## src/rtl/uart_pkg.sv

```systemverilog
// Shared register map, status layout and TX state encoding for the MMIO UART transmitter.
package uart_pkg;

    localparam logic [1:0] REG_DATA    = 2'd0;
    localparam logic [1:0] REG_STATUS  = 2'd1;
    localparam logic [1:0] REG_DIVISOR = 2'd2;
    localparam logic [1:0] REG_RSVD    = 2'd3;

    localparam int STAT_BUSY      = 0;
    localparam int STAT_FULL      = 1;
    localparam int STAT_EMPTY     = 2;
    localparam int STAT_OVERFLOW  = 3;
    localparam int STAT_COUNT_LSB = 4;

    typedef enum logic [1:0] {
        IDLE  = 2'd0,
        START = 2'd1,
        DATA  = 2'd2,
        STOP  = 2'd3
    } tx_state_t;

    // A programmed divisor of zero would stall the baud counter, so it behaves as one.
    function automatic logic [15:0] effDivisor(input logic [15:0] d);
        return (d == 16'd0) ? 16'd1 : d;
    endfunction

endpackage

```

## src/rtl/sync_fifo.sv

```systemverilog
// Single-clock FIFO; a push into a full FIFO is accepted only when a pop frees a slot that cycle.
module sync_fifo #(
    parameter int WIDTH = 8,
    parameter int DEPTH = 8
) (
    input  logic                     clk,
    input  logic                     reset,
    input  logic                     push,
    input  logic [WIDTH-1:0]         pushData,
    input  logic                     pop,
    output logic [WIDTH-1:0]         popData,
    output logic                     full,
    output logic                     empty,
    output logic [$clog2(DEPTH):0]   count
);
    localparam int AW = $clog2(DEPTH);
    localparam int CW = AW + 1;

    logic [WIDTH-1:0] mem [DEPTH];
    logic [AW-1:0]    wrPtr;
    logic [AW-1:0]    rdPtr;
    logic             pushOk;
    logic             popOk;

    assign full    = (count == CW'(DEPTH));
    assign empty   = (count == '0);
    assign popOk   = pop && !empty;
    assign pushOk  = push && (!full || popOk);
    assign popData = mem[rdPtr];

    // Storage array; contents need no reset since the pointers define validity.
    always_ff @(posedge clk) begin
        if (pushOk) begin
            mem[wrPtr] <= pushData;
        end
    end

    // Pointer and occupancy bookkeeping; power-of-two depth lets pointers wrap naturally.
    always_ff @(posedge clk or negedge reset) begin
        if (!reset) begin
            wrPtr <= '0;
            rdPtr <= '0;
            count <= '0;
        end else begin
            if (pushOk) begin
                wrPtr <= wrPtr + 1'b1;
            end
            if (popOk) begin
                rdPtr <= rdPtr + 1'b1;
            end
            count <= count + CW'(pushOk) - CW'(popOk);
        end
    end

endmodule

```

## src/rtl/uart_tx_mmio.sv

```systemverilog
// Memory-mapped 8N1 UART transmitter: bus decode, control registers, TX FIFO and serialiser FSM.
//
//   state | meaning
//   IDLE  | line high, waiting for a byte in the FIFO
//   START | start bit, line low for div cycles
//   DATA  | 8 data bits LSB first, div cycles each
//   STOP  | stop bit, line high; chains straight into START if more data is queued
module uart_tx_mmio
    import uart_pkg::*;
#(
    parameter int CLKS_PER_BIT = 104,
    parameter int FIFO_DEPTH   = 8
) (
    input  logic        clk,
    input  logic        reset,
    input  logic        sel,
    input  logic [31:0] memAddress,
    input  logic [31:0] memWriteData,
    input  logic        memWrite,
    input  logic [3:0]  byteMask,
    output logic [31:0] memReadData,
    output logic        tx
);
    localparam int CW = $clog2(FIFO_DEPTH) + 1;

    logic [1:0]    regAddr;
    logic          busWr;
    logic          busRd;
    logic          pushReq;
    logic          popReq;
    logic [7:0]    fifoHead;
    logic          fifoFull;
    logic          fifoEmpty;
    logic [CW-1:0] fifoCount;
    logic [15:0]   divisor;
    logic          overflow;
    logic [3:0]    countSat;
    logic [31:0]   statusWord;
    logic [31:0]   readMux;
    logic          unusedBits;

    tx_state_t   state, stateNext;
    logic [7:0]  shifter, shifterNext;
    logic [2:0]  bitCnt, bitCntNext;
    logic [15:0] baudCnt, baudCntNext;
    logic [15:0] divLatched, divLatchedNext;
    logic        txNext;
    logic        loadFrame;

    assign regAddr    = memAddress[3:2];
    assign busWr      = sel && memWrite;
    assign busRd      = sel && !memWrite;
    assign pushReq    = busWr && (regAddr == REG_DATA) && byteMask[0];
    assign countSat   = (32'(fifoCount) > 32'd15) ? 4'd15 : 4'(fifoCount);
    assign unusedBits = ^{memAddress[31:4], memAddress[1:0], memWriteData[31:16], byteMask[3:2]};

    sync_fifo #(
        .WIDTH (8),
        .DEPTH (FIFO_DEPTH)
    ) uFifo (
        .clk      (clk),
        .reset    (reset),
        .push     (pushReq),
        .pushData (memWriteData[7:0]),
        .pop      (popReq),
        .popData  (fifoHead),
        .full     (fifoFull),
        .empty    (fifoEmpty),
        .count    (fifoCount)
    );

    // Assemble the STATUS word and select load data by register offset.
    always_comb begin
        statusWord                            = '0;
        statusWord[STAT_BUSY]                 = (state != IDLE);
        statusWord[STAT_FULL]                 = fifoFull;
        statusWord[STAT_EMPTY]                = fifoEmpty;
        statusWord[STAT_OVERFLOW]             = overflow;
        statusWord[STAT_COUNT_LSB +: 4]       = countSat;
        readMux                               = '0;
        case (regAddr)
            REG_STATUS:  readMux = statusWord;
            REG_DIVISOR: readMux = {16'b0, divisor};
            default:     readMux = '0;
        endcase
    end

    // Control registers: per-byte divisor stores and the sticky overflow flag.
    always_ff @(posedge clk or negedge reset) begin
        if (!reset) begin
            divisor  <= 16'(CLKS_PER_BIT);
            overflow <= 1'b0;
        end else begin
            if (busWr && (regAddr == REG_DIVISOR)) begin
                if (byteMask[0]) divisor[7:0]  <= memWriteData[7:0];
                if (byteMask[1]) divisor[15:8] <= memWriteData[15:8];
            end
            if (pushReq && fifoFull && !popReq) begin
                overflow <= 1'b1;
            end else if (busWr && (regAddr == REG_STATUS) && byteMask[0]
                         && memWriteData[STAT_OVERFLOW]) begin
                overflow <= 1'b0;
            end
        end
    end

    // Load data is captured on read cycles only and held otherwise, like a RAM read port.
    always_ff @(posedge clk or negedge reset) begin
        if (!reset) begin
            memReadData <= '0;
        end else if (busRd) begin
            memReadData <= readMux;
        end
    end

    // Serialiser next-state: baud down-counter reloads with div-1 at each bit boundary.
    always_comb begin
        stateNext      = state;
        shifterNext    = shifter;
        bitCntNext     = bitCnt;
        baudCntNext    = baudCnt;
        divLatchedNext = divLatched;
        popReq         = 1'b0;
        loadFrame      = 1'b0;
        case (state)
            IDLE: begin
                loadFrame = !fifoEmpty;
            end
            START: begin
                if (baudCnt == 16'd0) begin
                    baudCntNext = divLatched - 16'd1;
                    bitCntNext  = 3'd0;
                    stateNext   = DATA;
                end else begin
                    baudCntNext = baudCnt - 16'd1;
                end
            end
            DATA: begin
                if (baudCnt == 16'd0) begin
                    baudCntNext = divLatched - 16'd1;
                    shifterNext = {1'b0, shifter[7:1]};
                    bitCntNext  = bitCnt + 3'd1;
                    if (bitCnt == 3'd7) begin
                        stateNext = STOP;
                    end
                end else begin
                    baudCntNext = baudCnt - 16'd1;
                end
            end
            STOP: begin
                if (baudCnt == 16'd0) begin
                    loadFrame = !fifoEmpty;
                    stateNext = IDLE;
                end else begin
                    baudCntNext = baudCnt - 16'd1;
                end
            end
            default: stateNext = IDLE;
        endcase
        // The divisor is sampled at the pop so mid-frame writes only affect the next frame.
        if (loadFrame) begin
            popReq         = 1'b1;
            shifterNext    = fifoHead;
            divLatchedNext = effDivisor(divisor);
            baudCntNext    = effDivisor(divisor) - 16'd1;
            stateNext      = START;
        end
        case (stateNext)
            START:   txNext = 1'b0;
            DATA:    txNext = shifterNext[0];
            default: txNext = 1'b1;
        endcase
    end

    // Serialiser registers; tx is registered alongside the state so it changes on the same edge.
    always_ff @(posedge clk or negedge reset) begin
        if (!reset) begin
            state      <= IDLE;
            shifter    <= '0;
            bitCnt     <= '0;
            baudCnt    <= '0;
            divLatched <= 16'd1;
            tx         <= 1'b1;
        end else begin
            state      <= stateNext;
            shifter    <= shifterNext;
            bitCnt     <= bitCntNext;
            baudCnt    <= baudCntNext;
            divLatched <= divLatchedNext;
            tx         <= txNext;
        end
    end

endmodule
```

## config.mk

```make
export PLATFORM = asap7
export DESIGN_NAME = uart_tx_mmio
export DESIGN_NICKNAME = d
export VERILOG_FILES = /design/src/rtl/uart_pkg.sv /design/src/rtl/sync_fifo.sv /design/src/rtl/uart_tx_mmio.sv
export SDC_FILE = /design/constraint.sdc
export NUM_CORES = 1
export LEC_CHECK = 0
export BUFFER_PORTS_ARGS = -buffer_cell BUFx2_ASAP7_75t_R
export CAP_MARGIN = 40
export CORE_AREA = 0.8 0.8 17.5 26
export CORNER = BC
export DETAILED_ROUTE_END_ITERATION = 12
export DIE_AREA = 0 0 18.3 26.8
export MAX_ROUTING_LAYER = M5
export SLEW_MARGIN = 15
export SYNTH_ARGS = -nofsm -noshare
export SYNTH_HDL_FRONTEND = slang
export SYNTH_SLANG_ARGS = --single-unit
```

## constraint.sdc

```tcl
# times in ps, capacitances in fF
create_clock -name clk -period 280 [get_ports clk]
set_input_delay 28 -clock clk [delete_from_list [all_inputs] [get_ports clk]]
set_output_delay 28 -clock clk [all_outputs]
set_load 2 [all_outputs]
```

## asap7_excerpts/config.mk

```make
# Excerpt of asap7/config.mk
# The design's config.mk overrides what is set with ?=.
export DONT_USE_CELLS          = *x1p*_ASAP7* *xp*_ASAP7*
export DONT_USE_CELLS          += SDF* ICG*
export IO_PLACER_H             ?= M4
export IO_PLACER_V             ?= M5
export PLACE_DENSITY ?= 0.60
export MIN_ROUTING_LAYER       ?= M2
export MIN_CLK_ROUTING_LAYER   ?= M4
export MAX_ROUTING_LAYER       ?= M7
```

## asap7_excerpts/tech.lef

```lef
# Excerpt of asap7/lef/asap7_tech_1x_201209.lef
LAYER M1
  TYPE ROUTING ;
  DIRECTION VERTICAL ;
  PITCH 0.036 ;
  WIDTH 0.018 ;
END M1
LAYER M2
  TYPE ROUTING ;
  DIRECTION HORIZONTAL ;
  WIDTH 0.018 ;
  PITCH 0.045 0.036 ;
END M2
LAYER M3
  TYPE ROUTING ;
  DIRECTION VERTICAL ;
  PITCH 0.036 ;
  WIDTH 0.018 ;
END M3
LAYER M4
  TYPE ROUTING ;
  DIRECTION HORIZONTAL ;
  PITCH 0.048 ;
  WIDTH 0.024 ;
END M4
LAYER M5
  TYPE ROUTING ;
  DIRECTION VERTICAL ;
  PITCH 0.048 ;
  WIDTH 0.024 ;
END M5
LAYER M6
  TYPE ROUTING ;
  DIRECTION HORIZONTAL ;
  PITCH 0.064 ;
  WIDTH 0.032 ;
END M6
LAYER M7
  TYPE ROUTING ;
  DIRECTION VERTICAL ;
  PITCH 0.064 ;
  WIDTH 0.032 ;
  TYPE ROUTING ;
  DIRECTION VERTICAL ;
END M7
# Excerpt of asap7/lef/asap7sc7p5t_28_R_1x_220121a.lef
SITE asap7sc7p5t
  CLASS CORE ;
  SIZE 0.054 BY 0.270 ;
END asap7sc7p5t
```

## asap7_excerpts/setRC.tcl

```tcl
# Excerpt of asap7/setRC.tcl
# Resistance in kohm and capacitance in fF, per um of wire. Final timing uses extracted values instead.
set_layer_rc -layer M2 -resistance 4.62311E-02 -capacitance 1.84542E-01
set_layer_rc -layer M3 -resistance 3.63251E-02 -capacitance 1.53955E-01
set_layer_rc -layer M4 -resistance 2.03083E-02 -capacitance 1.89434E-01
set_layer_rc -layer M5 -resistance 1.93005E-02 -capacitance 1.71593E-01
set_layer_rc -layer M6 -resistance 1.18619E-02 -capacitance 1.76146E-01
set_layer_rc -layer M7 -resistance 1.25311E-02 -capacitance 1.47030E-01
set_wire_rc -signal -resistance 3.23151E-02 -capacitance 1.73323E-01
set_wire_rc -clock -resistance 5.13971E-02 -capacitance 1.44549E-01
```

## asap7_excerpts/cells.lib

```liberty
/* Excerpt of the cell library that the flow read, with its values unchanged. Cells: for some kinds
   of gate, the type with the most total area after synthesis (run 1). It also covers part of the
   worst setup path after synthesis (run 1). Delay tables are given for some arcs of that path, cut
   to the rows and columns near its slews and loads. Of an arc's conditions, only those that set its
   delay on the path are kept. Units and nominal conditions, the same in each file, are given once.
   Other cells, attributes and tables are omitted. */
/* asap7/lib/NLDM/asap7sc7p5t_INVBUF_RVT_FF_nldm_220122.lib.gz */
library (asap7sc7p5t_INVBUF_RVT_FF_nldm_211120) {
  delay_model : table_lookup;
  capacitive_load_unit (1,ff);
  leakage_power_unit : "1pW";
  time_unit : "1ps";
  voltage_unit : "1V";
  input_threshold_pct_fall : 50;
  input_threshold_pct_rise : 50;
  nom_temperature : 0;
  nom_voltage : 0.77;
  output_threshold_pct_fall : 50;
  output_threshold_pct_rise : 50;
  slew_lower_threshold_pct_fall : 10;
  slew_lower_threshold_pct_rise : 10;
  slew_upper_threshold_pct_fall : 90;
  slew_upper_threshold_pct_rise : 90;
  operating_conditions (PVT_0P77V_0C) {
    process : 1;
    temperature : 0;
    voltage : 0.77;
  }
  lu_table_template (delay_template_7x7_x1) {
    variable_1 : input_net_transition;
    variable_2 : total_output_net_capacitance;
  }
  cell (BUFx2_ASAP7_75t_R) {
    area : 0.0729;
    pin (Y) {
      direction : output;
      function : "A";
      timing () {
        related_pin : "A";
        timing_sense : positive_unate;
        timing_type : combinational;
        cell_rise (delay_template_7x7_x1) {
          index_1 ("10, 20, 40, 80");
          index_2 ("5.76, 11.52, 23.04");
          values ( \
            "20.7855, 28.5441, 43.7948", \
            "23.4934, 31.2509, 46.5124", \
            "27.2907, 35.1222, 50.3904", \
            "32.3042, 40.0777, 55.4388" \
          );
        }
      }
    }
    pin (A) {
      direction : input;
      capacitance : 0.577042;
      rise_capacitance : 0.577042;
      fall_capacitance : 0.576706;
    }
  }
}
/* asap7/lib/NLDM/asap7sc7p5t_OA_RVT_FF_nldm_211120.lib.gz */
library (asap7sc7p5t_OA_RVT_FF_nldm_211120) {
  cell (OA21x2_ASAP7_75t_R) {
    area : 0.10206;
    leakage_power () {
      value : 118.393;
    }
    pin (Y) {
      direction : output;
      function : "(A1 * B) + (A2 * B)";
    }
    pin (A1) {
      direction : input;
      capacitance : 0.618357;
      rise_capacitance : 0.61012;
      fall_capacitance : 0.618357;
    }
    pin (A2) {
      direction : input;
      capacitance : 0.64849;
      rise_capacitance : 0.64849;
      fall_capacitance : 0.648421;
    }
    pin (B) {
      direction : input;
      capacitance : 0.636321;
      rise_capacitance : 0.636321;
      fall_capacitance : 0.629252;
    }
  }
}
/* asap7/lib/NLDM/asap7sc7p5t_SIMPLE_RVT_FF_nldm_211120.lib.gz */
library (asap7sc7p5t_SIMPLE_RVT_FF_nldm_250407) {
  lu_table_template (delay_template_7x7) {
    variable_1 : input_net_transition;
    variable_2 : total_output_net_capacitance;
  }
  cell (AND2x2_ASAP7_75t_R) {
    area : 0.08748;
    pin (Y) {
      direction : output;
      function : "(A * B)";
      timing () {
        related_pin : "B";
        timing_sense : positive_unate;
        timing_type : combinational;
        cell_rise (delay_template_7x7) {
          index_1 ("10, 20, 40");
          index_2 ("1.44, 2.88, 5.76");
          values ( \
            "16.0074, 18.5079, 22.8394", \
            "18.674, 21.1732, 25.5252", \
            "22.2, 24.7497, 29.1523" \
          );
        }
      }
    }
    pin (A) {
      direction : input;
      capacitance : 0.565527;
      rise_capacitance : 0.565527;
      fall_capacitance : 0.554236;
    }
    pin (B) {
      direction : input;
      capacitance : 0.577011;
      rise_capacitance : 0.576139;
      fall_capacitance : 0.577011;
    }
  }
  cell (FAx1_ASAP7_75t_R) {
    area : 0.20412;
    pin (CON) {
      direction : output;
      function : "(!A * !B) + (!A * !CI) + (!B * !CI)";
      timing () {
        related_pin : "B";
        timing_sense : negative_unate;
        timing_type : combinational;
        when : "(A * !CI)";
        cell_fall (delay_template_7x7) {
          index_1 ("10, 20");
          index_2 ("0.72, 1.44, 2.88");
          values ( \
            "13.5649, 16.6264, 22.5406", \
            "16.4631, 19.5495, 25.5166" \
          );
        }
      }
    }
    pin (SN) {
      direction : output;
      function : "(A * B * !CI) + (A * !B * CI) + (!A * B * CI) + (!A * !B * !CI)";
    }
    pin (A) {
      direction : input;
      capacitance : 2.04328;
      rise_capacitance : 2.04328;
      fall_capacitance : 2.0414;
    }
    pin (B) {
      direction : input;
      capacitance : 2.24198;
      rise_capacitance : 2.23871;
      fall_capacitance : 2.24198;
    }
    pin (CI) {
      direction : input;
      capacitance : 1.65129;
      rise_capacitance : 1.64904;
      fall_capacitance : 1.65129;
    }
  }
  cell (NAND2x1_ASAP7_75t_R) {
    area : 0.08748;
    cell_leakage_power : 73.0228;
    leakage_power () {
      value : 73.0228;
    }
    pin (Y) {
      direction : output;
      function : "(!A) + (!B)";
    }
    pin (A) {
      direction : input;
      capacitance : 1.07898;
      rise_capacitance : 1.07898;
      fall_capacitance : 1.04531;
    }
    pin (B) {
      direction : input;
      capacitance : 1.08055;
      rise_capacitance : 1.07894;
      fall_capacitance : 1.08055;
    }
  }
  cell (XNOR2x2_ASAP7_75t_R) {
    area : 0.16038;
    cell_leakage_power : 154.365;
    leakage_power () {
      value : 154.365;
    }
    pin (Y) {
      direction : output;
      function : "(A * B) + (!A * !B)";
      timing () {
        related_pin : "B";
        timing_sense : non_unate;
        timing_type : combinational;
        cell_rise (delay_template_7x7) {
          index_1 ("5, 10");
          index_2 ("1.44, 2.88");
          values ( \
            "20.2804, 22.5535", \
            "21.748, 24.0141" \
          );
        }
      }
    }
    pin (A) {
      direction : input;
      capacitance : 1.08224;
      rise_capacitance : 1.07583;
      fall_capacitance : 1.08224;
    }
    pin (B) {
      direction : input;
      capacitance : 1.01434;
      rise_capacitance : 1.01434;
      fall_capacitance : 0.918217;
    }
  }
}
/* asap7/lib/NLDM/asap7sc7p5t_SEQ_RVT_FF_nldm_220123.lib */
library (asap7sc7p5t_SEQ_RVT_FF_nldm_220123) {
  lu_table_template (delay_template_7x7) {
    variable_1 : input_net_transition;
    variable_2 : total_output_net_capacitance;
  }
  cell (DFFASRHQNx1_ASAP7_75t_R) {
    area : 0.37908;
    leakage_power () {
      value : 190.671;
    }
    pin (QN) {
      direction : output;
      function : "IQN";
      timing () {
        related_pin : "CLK";
        timing_sense : non_unate;
        timing_type : rising_edge;
        cell_rise (delay_template_7x7) {
          index_1 ("5, 10");
          index_2 ("2.88, 5.76, 11.52");
          values ( \
            "46.3054, 55.9834, 72.4464", \
            "47.8334, 57.5094, 74.0094" \
          );
        }
      }
    }
    pin (CLK) {
      direction : input;
      capacitance : 0.503152;
      rise_capacitance : 0.503152;
      fall_capacitance : 0.502958;
    }
    pin (D) {
      direction : input;
      capacitance : 0.623429;
      rise_capacitance : 0.623429;
      fall_capacitance : 0.620511;
    }
    pin (RESETN) {
      direction : input;
      capacitance : 0.802909;
      rise_capacitance : 0.802909;
      fall_capacitance : 0.800303;
    }
    pin (SETN) {
      direction : input;
      capacitance : 1.16446;
      rise_capacitance : 1.16211;
      fall_capacitance : 1.16446;
    }
    ff (IQN,IQNN) {
      clear : "!SETN";
      clocked_on : "CLK";
      next_state : "!D";
      preset : "!RESETN";
    }
  }
}
```

Word-level counts from Yosys, hierarchy flattened. Memories as Yosys holds them, arrays and structs flattened. Cells that the tools add are included.

Magnitude comparators: 0. Div/mod/pow operators: 0. Reductions and logical operators: 34. Eq/ne operators: 12. Add/subtract/negate cells: 8. Mux-type cells: 26. Multiply operators: 0. Bitwise operators: 0. Shifts and indexed selects: 0.

Operator list (count): $mux W16 (4); $pmux W16 S2 (2); $sub A16 B1 Y16 const B (3); $logic_not A16 Y1 (2); $mux W8 (3); $logic_and A1 B1 Y1 (12); $mux W2 (5); $reduce_bool A2 Y1 (5); $add A3 B1 Y3 const B (3); $eq A2 B2 Y1 const B (4); $reduce_and A2 Y1 (4); $eq A2 B1 Y1 const B (3); $mux W1 (6); $mux W3 (2); $pmux W2 S3 (1); $pmux W3 S2 (1); $add A4 B1 Y4 (1); $eq A4 B4 Y1 const B (1); $logic_not A1 Y1 (4); $logic_not A2 Y1 (2); $logic_not A4 Y1 (1); $ne A2 B2 Y1 const B (2); $pmux W1 S2 (2); $sub A4 B1 Y4 (1); 6 further kinds (6).

Memories: 1. Logic and storage cells: 95. Memory bits (writable): 64. Bits in latches: 0. Output and inout bits: 33. Register bits after elaboration: 105. Memory bits (read-only): 0.

Memories: uFifo.mem (words 8, bits a word 8, read ports 1, clocked after memory_dff 0, write ports 1, line sync_fifo.sv:19) `logic [WIDTH-1:0] mem [DEPTH];`.

Longest topological paths before layout. Gate-level depths: netlist (run 1).

Word-level depth: 10. Depth in mapped cells: 10. Mapped depth without buffers: 8.

Cells and area by module. A second synthesis (run 1) with hierarchy kept.

Cell total of the unflattened synthesis: 912. Area total of the unflattened synthesis: 123.770 sq um.

Modules (own cells, without submodules): uart_tx_mmio (sequential area each 29.947 sq um, instances 1, area an instance 69.736 sq um, cells each 479); sync_fifo (sequential area each 22.453 sq um, instances 1, area an instance 54.033 sq um, cells each 433).

Least setup slack after synthesis (run 1). No wires, ideal clock.

Kind: register to register. Start point: register baudCnt[1]. End point: register uFifo.count[2]. Stages on the path, launching flop included: 10. Path slack: -8.3 ps. Arrival time: 273.6 ps. Period minus slack after synthesis: 288.3 ps. Required time: 265.3 ps. Cell sequence: DFFASRHQNx1 -> AND5x2 -> AND4x2 -> OA21x2 -> BUFx2 -> BUFx2 -> AND2x2 -> FAx1 -> XNOR2x2 -> XNOR2x2.

Word-level cells in the longest chain between the ends: 9.

RTL lines: start, declared (line uart_tx_mmio.sv:45) `logic [15:0] baudCnt, baudCntNext;`; start signal, assigned (line uart_tx_mmio.sv:188) `baudCnt <= baudCntNext;`; $logic_not A16 Y1 (*) (line uart_tx_mmio.sv:151) `if (baudCnt == 16'd0) begin`; $mux W1 (*) (line uart_tx_mmio.sv:151); $pmux W1 S2 (*) (line uart_tx_mmio.sv:125) `case (state)`; $mux W1 (*) (line uart_tx_mmio.sv:161) `if (loadFrame) begin`; $logic_and A1 B1 Y1 (*) (line sync_fifo.sv:27) `assign popOk = pop && !empty;`; $logic_or A1 B1 Y1 (line sync_fifo.sv:28) `assign pushOk = push && (!full || popOk);`; $logic_and A1 B1 Y1 (line sync_fifo.sv:28); $add A4 B1 Y4 (line sync_fifo.sv:51) `count <= count + CW'(pushOk) - CW'(popOk);`; $sub A4 B1 Y4 (*) (line sync_fifo.sv:51); end signal, assigned (line sync_fifo.sv:51); end, declared (line sync_fifo.sv:14) `output logic [$clog2(DEPTH):0] count`.

Mark *: on every way between the ends. The rest lies on a longest branch, timed or not. A chain may end at the register's enable or synchronous reset.

Final worst setup path (run 1).
Start point: register baudCnt[14]. End point: register baudCnt[10].

Word-level cells in the longest chain between the ends: 5. Elaborated cells between the ends (all ways): 9. Classes of those cells: eq/ne (1); mux (5); reduce/logical (3).

RTL lines (line): $logic_not A16 Y1 (*) (uart_tx_mmio.sv:130, uart_tx_mmio.sv:139, uart_tx_mmio.sv:151); $mux W1 (uart_tx_mmio.sv:151); $pmux W1 S2 (uart_tx_mmio.sv:125); $ne A3 B3 Y1 (no source line) or $reduce_bool A3 Y1 (tied branches); $reduce_and A2 Y1 (no source line).

Marks and branches as above.

Cells and area after synthesis (run 1), for the excerpt's cell types.
Cells by type: DFFASRHQNx1 (count 89, area of all instances 33.738 sq um); OA21x2 (count 104, area of all instances 10.614 sq um); NAND2x1 (count 96, area of all instances 8.398 sq um); XNOR2x2 (count 40, area of all instances 6.415 sq um); BUFx2 (count 78, area of all instances 5.686 sq um); AND2x2 (count 34, area of all instances 2.974 sq um); FAx1 (count 1, area of all instances 0.204 sq um); other types (28) (count 474, area of all instances 55.652 sq um); all cells (count 916, area of all instances 123.682 sq um).

Slew, load and delay along the worst setup path after synthesis (run 1). No wires, ideal clock.

Kind: register to register. Launch clock arrival: 0.0 ps.

Arcs: DFFASRHQNx1 (pins CLK->QN, edges rise->rise, slew at the input 0.0 ps, output load 4.38 fF, cell delay 49.8 ps); AND5x2 (pins B->Y, edges rise->rise, slew at the input 36.0 ps, output load 6.86 fF, cell delay 40.1 ps); AND4x2 (pins C->Y, edges rise->rise, slew at the input 28.3 ps, output load 5.33 fF, cell delay 37.1 ps); OA21x2 (pins A2->Y, edges rise->rise, slew at the input 24.0 ps, output load 2.10 fF, cell delay 21.2 ps); BUFx2 (pins A->Y, edges rise->rise, slew at the input 10.9 ps, output load 6.15 fF, cell delay 21.5 ps); BUFx2 (pins A->Y, edges rise->rise, slew at the input 21.1 ps, output load 6.17 fF, cell delay 24.3 ps); AND2x2 (pins B->Y, edges rise->rise, slew at the input 21.4 ps, output load 2.24 fF, cell delay 20.3 ps); FAx1 (pins B->CON, edges rise->fall, slew at the input 11.3 ps, output load 1.08 fF, cell delay 15.5 ps); XNOR2x2 (pins A->Y, edges fall->rise, slew at the input 23.7 ps, output load 1.01 fF, cell delay 23.8 ps); XNOR2x2 (pins B->Y, edges rise->rise, slew at the input 8.3 ps, output load 0.62 fF, cell delay 19.9 ps).

Arrival time: 273.6 ps. Required time: 265.3 ps. Path slack: -8.3 ps.

==> results.cfg, run 1 <==
[route]
ant_nets = 0
wl_per_cell_um = 2.00
drc = 0
vias_per_cell = 6.47
routed_wl_mm = 2.54
first_pass_iters = 5
vias = 8205
drt-initial-drc-count = 184

[layout]
area_delta_synth_final_pct = 17.5
fill_cells = 1984
insertedDiodeCount = 0
nets = 1143
stdcell_area_um2 = 145
final_cells = 1269
drive_above_1_share = 0.384

[job]
maxCapViolCount = 0

[worst_setup_path]
crit_chain = AND5x1, AND4x2, OAI21x1, BUFx6f, OA211x2, AO21x1, OA21x2
critPathTopFamily = compound AO/OA/AOI/OAI gates
crit_arrival_ps = 314
max_stage_delay_ps = 42
critPathMaxFanout = 39
path_buf_inv = 1
cp_slowest_cell = DFFASRHQNx1
crit_required_ps = 330
end_kind = flop
r2r_slack_ps = 16
worstSetupStartpointType = flop
path_class = reg -> reg

[grt]
grt_pass1_wl_mm = 3.97
grt_remaining_overflow = 0
track_usage = 0.0834
grt_pass1_vias = 7720
grt_max_degree = 63

[timing]
tightest_slew_ps = 106
fin_crit_ps = 264
drv_slew = 0
clock-skew-final_ps = 13.2
rsz0062_at_grt = no
setup_viol = 0
period_share = 0.945
relSlewSlack = 0.668
max_freq_mhz = 3780
fin_tns_setup_ps = 0
hold_viol = 0

[clock_network]
ctsHoldBuffers = 30
clockBufferDepth = 2
path_clk_slew_ps = 11
numCtsBuffers = 17
cts_sinks = 153
ctsResizeCount = 0
cts-root-buf = BUFx8
cts_tree = done
cts_setup_buffers = 0
clock_latency_ps = 66
htree_num_levels = 4

[synthesis]
synth_cell_types = 35
syn_area_um2 = 124
netlist_instances = 916
synth-seq-cells = 153
synthArstFlopShare = 0.582
synth.yosys.seq_area_share = 0.424
syn_area_per_cell_um2 = 0.135
synth_ff_type = DFFASRHQNx1
ys_warn_count = 1

[floorplan]
die_area_um2 = 490
core-area_um2 = 419
rows = 93
initial_core_util = 0.295
ios = 105
die-height_um = 26.8
die_width_um = 18.3

[place]
numPortBuffers = 40
dp_hpwl_mm = 1.84
gp_congestion = 0.569
dp_cells = 1200
dpl_cell_area_um2 = 134

[power_and_ir_drop]
total_power_mw = 3.05
p_leak_nw = 88.4
power_density_mw_per_mm2 = 21000
vdd_drop_max_uv = 11700

[worst_hold_path]
hold_class = in -> reg

[run_status]
status = finished, final reports clean
[worst min-delay path: cells and delay by family]
| kind | cells | cell delay (ps) |
|---|---|---|
| compound gates | 2 | 26 |
| buf+inv | 2 | 25 |
[power by group]
| part | leakage (nW) | total (mW) | internal, mW | switching (mW) |
|---|---|---|---|---|
| Clock | 7.43 | 1.12 | 0.692 | 0.424 |
| Combinational | 61.3 | 0.773 | 0.456 | 0.317 |
| Sequential | 19.6 | 1.16 | 1.01 | 0.148 |
| Total | 88.4 | 3.05 | 2.16 | 0.888 |
[synthesized netlist by cell type (18+ instances only)]
cell | instances | share of area
OA21x2 | 104 | 0.086
DFFHQNx1 | 64 | 0.15
OA211x2 | 50 | 0.047
OR3x1 | 20 | 0.014
OR2x2 | 31 | 0.022
AO21x1 | 51 | 0.036
XNOR2x2 | 40 | 0.052
INVx1 | 100 | 0.035
NOR2x1 | 20 | 0.014
BUFx2 | 78 | 0.046
NAND2x1 | 96 | 0.068
AOI21x1 | 23 | 0.022
AND3x1 | 25 | 0.018
AND2x2 | 34 | 0.024
DFFASRHQNx1 | 89 | 0.27
AND4x1 | 18 | 0.015
[stage by stage]
step	utilization	setup WS (ps)	hold WS (ps)
2_1_floorplan	-	-2.85	2.21
4_1_cts	0.346	22.1	0.150
3_5_place_dp	0.320	22.9	39.0
3_3_place_gp	0.320	23.5	38.8
6_report	0.347	15.5	1.54
5_1_grt	0.347	9.41	0.294
[cells in the final DEF, fill, tap and decap left out, drive strengths merged, types with 16 or more instances in the layout]
master,n
DFFHQN,64
OA21,104
OA211,50
BUF,136
AND2,34
OR2,31
INV,106
OR3,20
AO21,52
AND3,25
XNOR2,40
TIELO,16
TIEHI,89
NOR2,20
AND4,19
AOI21,23
DFFASRHQN,89
NAND2,96
[flip-flops by register name, indices dropped and copies added, names as in the netlist]
register,count
baudCnt,16
bitCnt,3
divLatched,16
divisor,16
memReadData,16
overflow,1
shifter,8
state,2
tx,1
uFifo.count,4
uFifo.mem,64
uFifo.rdPtr,3
uFifo.wrPtr,3
[cells by family (layout without fill, tap and decap cells)]
group | Yosys count | count (layout) | share of synthesized area
simple gates | 271 | 271 | 0.202
compound gates | 262 | 262 | 0.230
buf+inv | 183 | 247 | 0.0849
flops | 153 | 153 | 0.424
xor+xnor | 44 | 44 | 0.0571
other cells | 2 | 105 | 0.000707
fa+ha+maj | 1 | 1 | 0.00165
[final timing paths]
kind | startpoint | to | depth (start not counted)
worst max-delay path | baudCnt[14] | baudCnt[10] | 7
worst min-delay path | sel | memReadData[0] | 4
worst max register to register | baudCnt[14] | baudCnt[10] | 7
worst min register to register | memReadData[13] | memReadData[13] | 1
max in group asynchronous | reset | shifter[0] | 5
min in group asynchronous | reset | divLatched[6] | 4
[area by class of cell]
| type | count | area (um2) | area share |
|---|---|---|---|
| Inverter | 100 | 4.37 | 0.0301 |
| Clock buffer | 21 | 6.42 | 0.0441 |
| Tap cell | 186 | 5.42 | 0.0373 |
| Multi-Input combinational cell | 578 | 60.7 | 0.418 |
| Clock inverter | 11 | 2.20 | 0.0151 |
| Sequential cell | 153 | 52.4 | 0.361 |
| Tie cell | 105 | 4.59 | 0.0316 |
| Timing Repair Buffer | 115 | 9.23 | 0.0635 |
[metal layers]
layer	GRT usage	up-vias	wire length [um]
M7	-	-	0
M4	0.0120	46	97
M2	0.124	4639	929
M5	0.0184	0	52
M1	-	3272	-
M6	-	0	0
M3	0.152	248	1470
Power figures use the tool's default switching activity.
==> inputs of run 2 (changes only) <==
CAP_MARGIN = 20   (was 40)
GPL_ROUTABILITY_DRIVEN = 0   (was default)
PLACE_DENSITY = 0.47   (was default)
==> run 2 against run 1 <==
Sequential power about the same. Routed wire length grew 8.2%. Worst setup slack got worse by 2.5 ps.
==> results.cfg, run 2 (synthesis results as in run 1) <==
[route]
ant_nets = 0
vias = 8165
routed_wl_mm = 2.75
wl_per_cell_um = 2.18
vias_per_cell = 6.45
first_pass_iters = 4
drt-initial-drc-count = 136
drc = 0

[timing]
period_share = 0.953
fin_crit_ps = 267
holdWs_ps = 5.31
tightest_slew_ps = 123
setup_viol = 0
drv_slew = 0
relSlewSlack = 0.615
rsz0062_at_grt = no
max_freq_mhz = 3750
hold_viol = 0
clock-skew-final_ps = 6.53

[layout]
area_delta_synth_final_pct = 15.7
final_common_cell = OA21x2
largest_reg_flops = 64
nets = 1140
stdcell_area_um2 = 143
insertedDiodeCount = 0
largest_register = uFifo.mem
multiInputGateArea_um2 = 60.7
fill_cells = 2070
layout_common_cells = OA21x2, INVx1, NAND2x1, DFFASRHQNx1, TIEHIx1
drive_above_1_share = 0.382
seq_area_um2 = 52.4

[worst_setup_path]
r2r_slack_ps = 13
critPathTopFamily = simple AND/OR/NAND/NOR gates
crit_arrival_ps = 311
timing.rr.start = baudCnt[15]
cp_slowest_cell = DFFASRHQNx1
cp_common_cell = BUFx3
end_kind = flop
crit_chain = AND5x1, AND4x2, OAI21x1, BUFx3, BUFx3, NAND2x1, OA21x2
r2r-end = divLatched[15]
critPathMaxFanout = 20
crit_required_ps = 324
path_buf_inv = 2
rr_worst_depth = 7
worstSetupStartpointType = flop
path_class = reg -> reg
max_stage_delay_ps = 49

[grt]
track_usage = 0.0905
grt_remaining_overflow = 0
grt_pass1_wl_mm = 4.20
grt_max_degree = 63
grt_pass1_vias = 7523

[clock_network]
numCtsBuffers = 17
cts-root-buf = BUFx8
clockBufferDepth = 2
cts_tree = done
cts_sinks = 153
cts_setup_buffers = 0
path_clk_slew_ps = 11
clock_latency_ps = 62
htree_num_levels = 4

[place]
dpl_cell_area_um2 = 134
numPortBuffers = 40
dp_hpwl_mm = 1.99

[floorplan]
ios = 105
core-area_um2 = 419
die-height_um = 26.8
die_area_um2 = 490
initial_core_util = 0.295
rows = 93
die_width_um = 18.3

[power_and_ir_drop]
vdd_drop_max_uv = 7940
p_leak_nw = 86.8
power_density_mw_per_mm2 = 20600

[worst_hold_path]
hold_depth = 4
worstHoldStart = memWriteData[10]
hold_class = in -> reg
worstHoldEndpoint = divisor[10]

[run_status]
status = finished, final reports clean

[job]
maxCapViolCount = 0
-- run 2: cell types whose count changed in the layout (fill, tap and decap cells not counted), moves of 2 or more --
cell	delta
CKINVDCx5p33	-3
BUFx3	+6
BUFx6f	-4
INVx4	-2
INVx3	+4
-- run 2: stage by stage --
stage	util	total power, mW	worst slack (ps)	setup TNS [ps]	cells
after floorplan	-	1.83	-2.85	-2.85	1019
after global placement	0.320	1.95	17.3	0	1202
after detailed placement	0.320	1.95	16.8	0	1202
after CTS	0.341	2.97	17.0	0	1265
after global routing	0.341	3.04	7.57	0	1265
final	0.341	2.95	13.0	0	1265
-- run 2: worst max-delay path by stage --
stage                start        endpoint  slack [ps]  cells after the start
2_1_floorplan   baudCnt[0]  uFifo.count[2]          -3                      9
3_3_place_gp   baudCnt[15]   divLatched[2]          17                      7
3_5_place_dp   baudCnt[15]  uFifo.count[3]          17                      7
4_1_cts        baudCnt[15]   divLatched[2]          17                      7
5_1_grt        baudCnt[15]   divLatched[2]           8                      7
6_report       baudCnt[15]  divLatched[15]          13                      7
-- run 2: layout make-up --
cell class	instances	area share
flip-flops and latches	153	0.366
inverters	100	0.0306
repair buffers	112	0.0616
multi-input cells	578	0.424
clock buffers	23	0.0430
well taps	186	0.0379
clock inverters	8	0.00438
tie cells	105	0.0321
-- run 2: report_power, final --
part / switching (mW) / internal [mW]
logic: 0.320 / 0.457
clock network: 0.375 / 0.634
registers: 0.147 / 1.01
-- run 2: timing repair --
| item | CTS | global route |
|---|---|---|
| setup endpoints to repair | 0 | 0 |
| endpoints found under the hold margin | 98 | 0 |
| gates resized for setup | 0 | 0 |
| hold buffers | 32 | 0 |
-- run 2: per-layer routing --
metal  GRT usage  wire length [um]  vias to the layer above
M7             -                 0                        -
M6             -                 0                        0
M5        0.0208                65                        0
M4        0.0147                92                       52
M3         0.159              1540                      214
M2         0.140              1050                     4634
M1             -                 -                     3265
-- run 2: worst min-delay path, stage by stage --
cell and delay, ps:
BUFx2 11, BUFx2 12, BUFx2 12, OA21x2 16
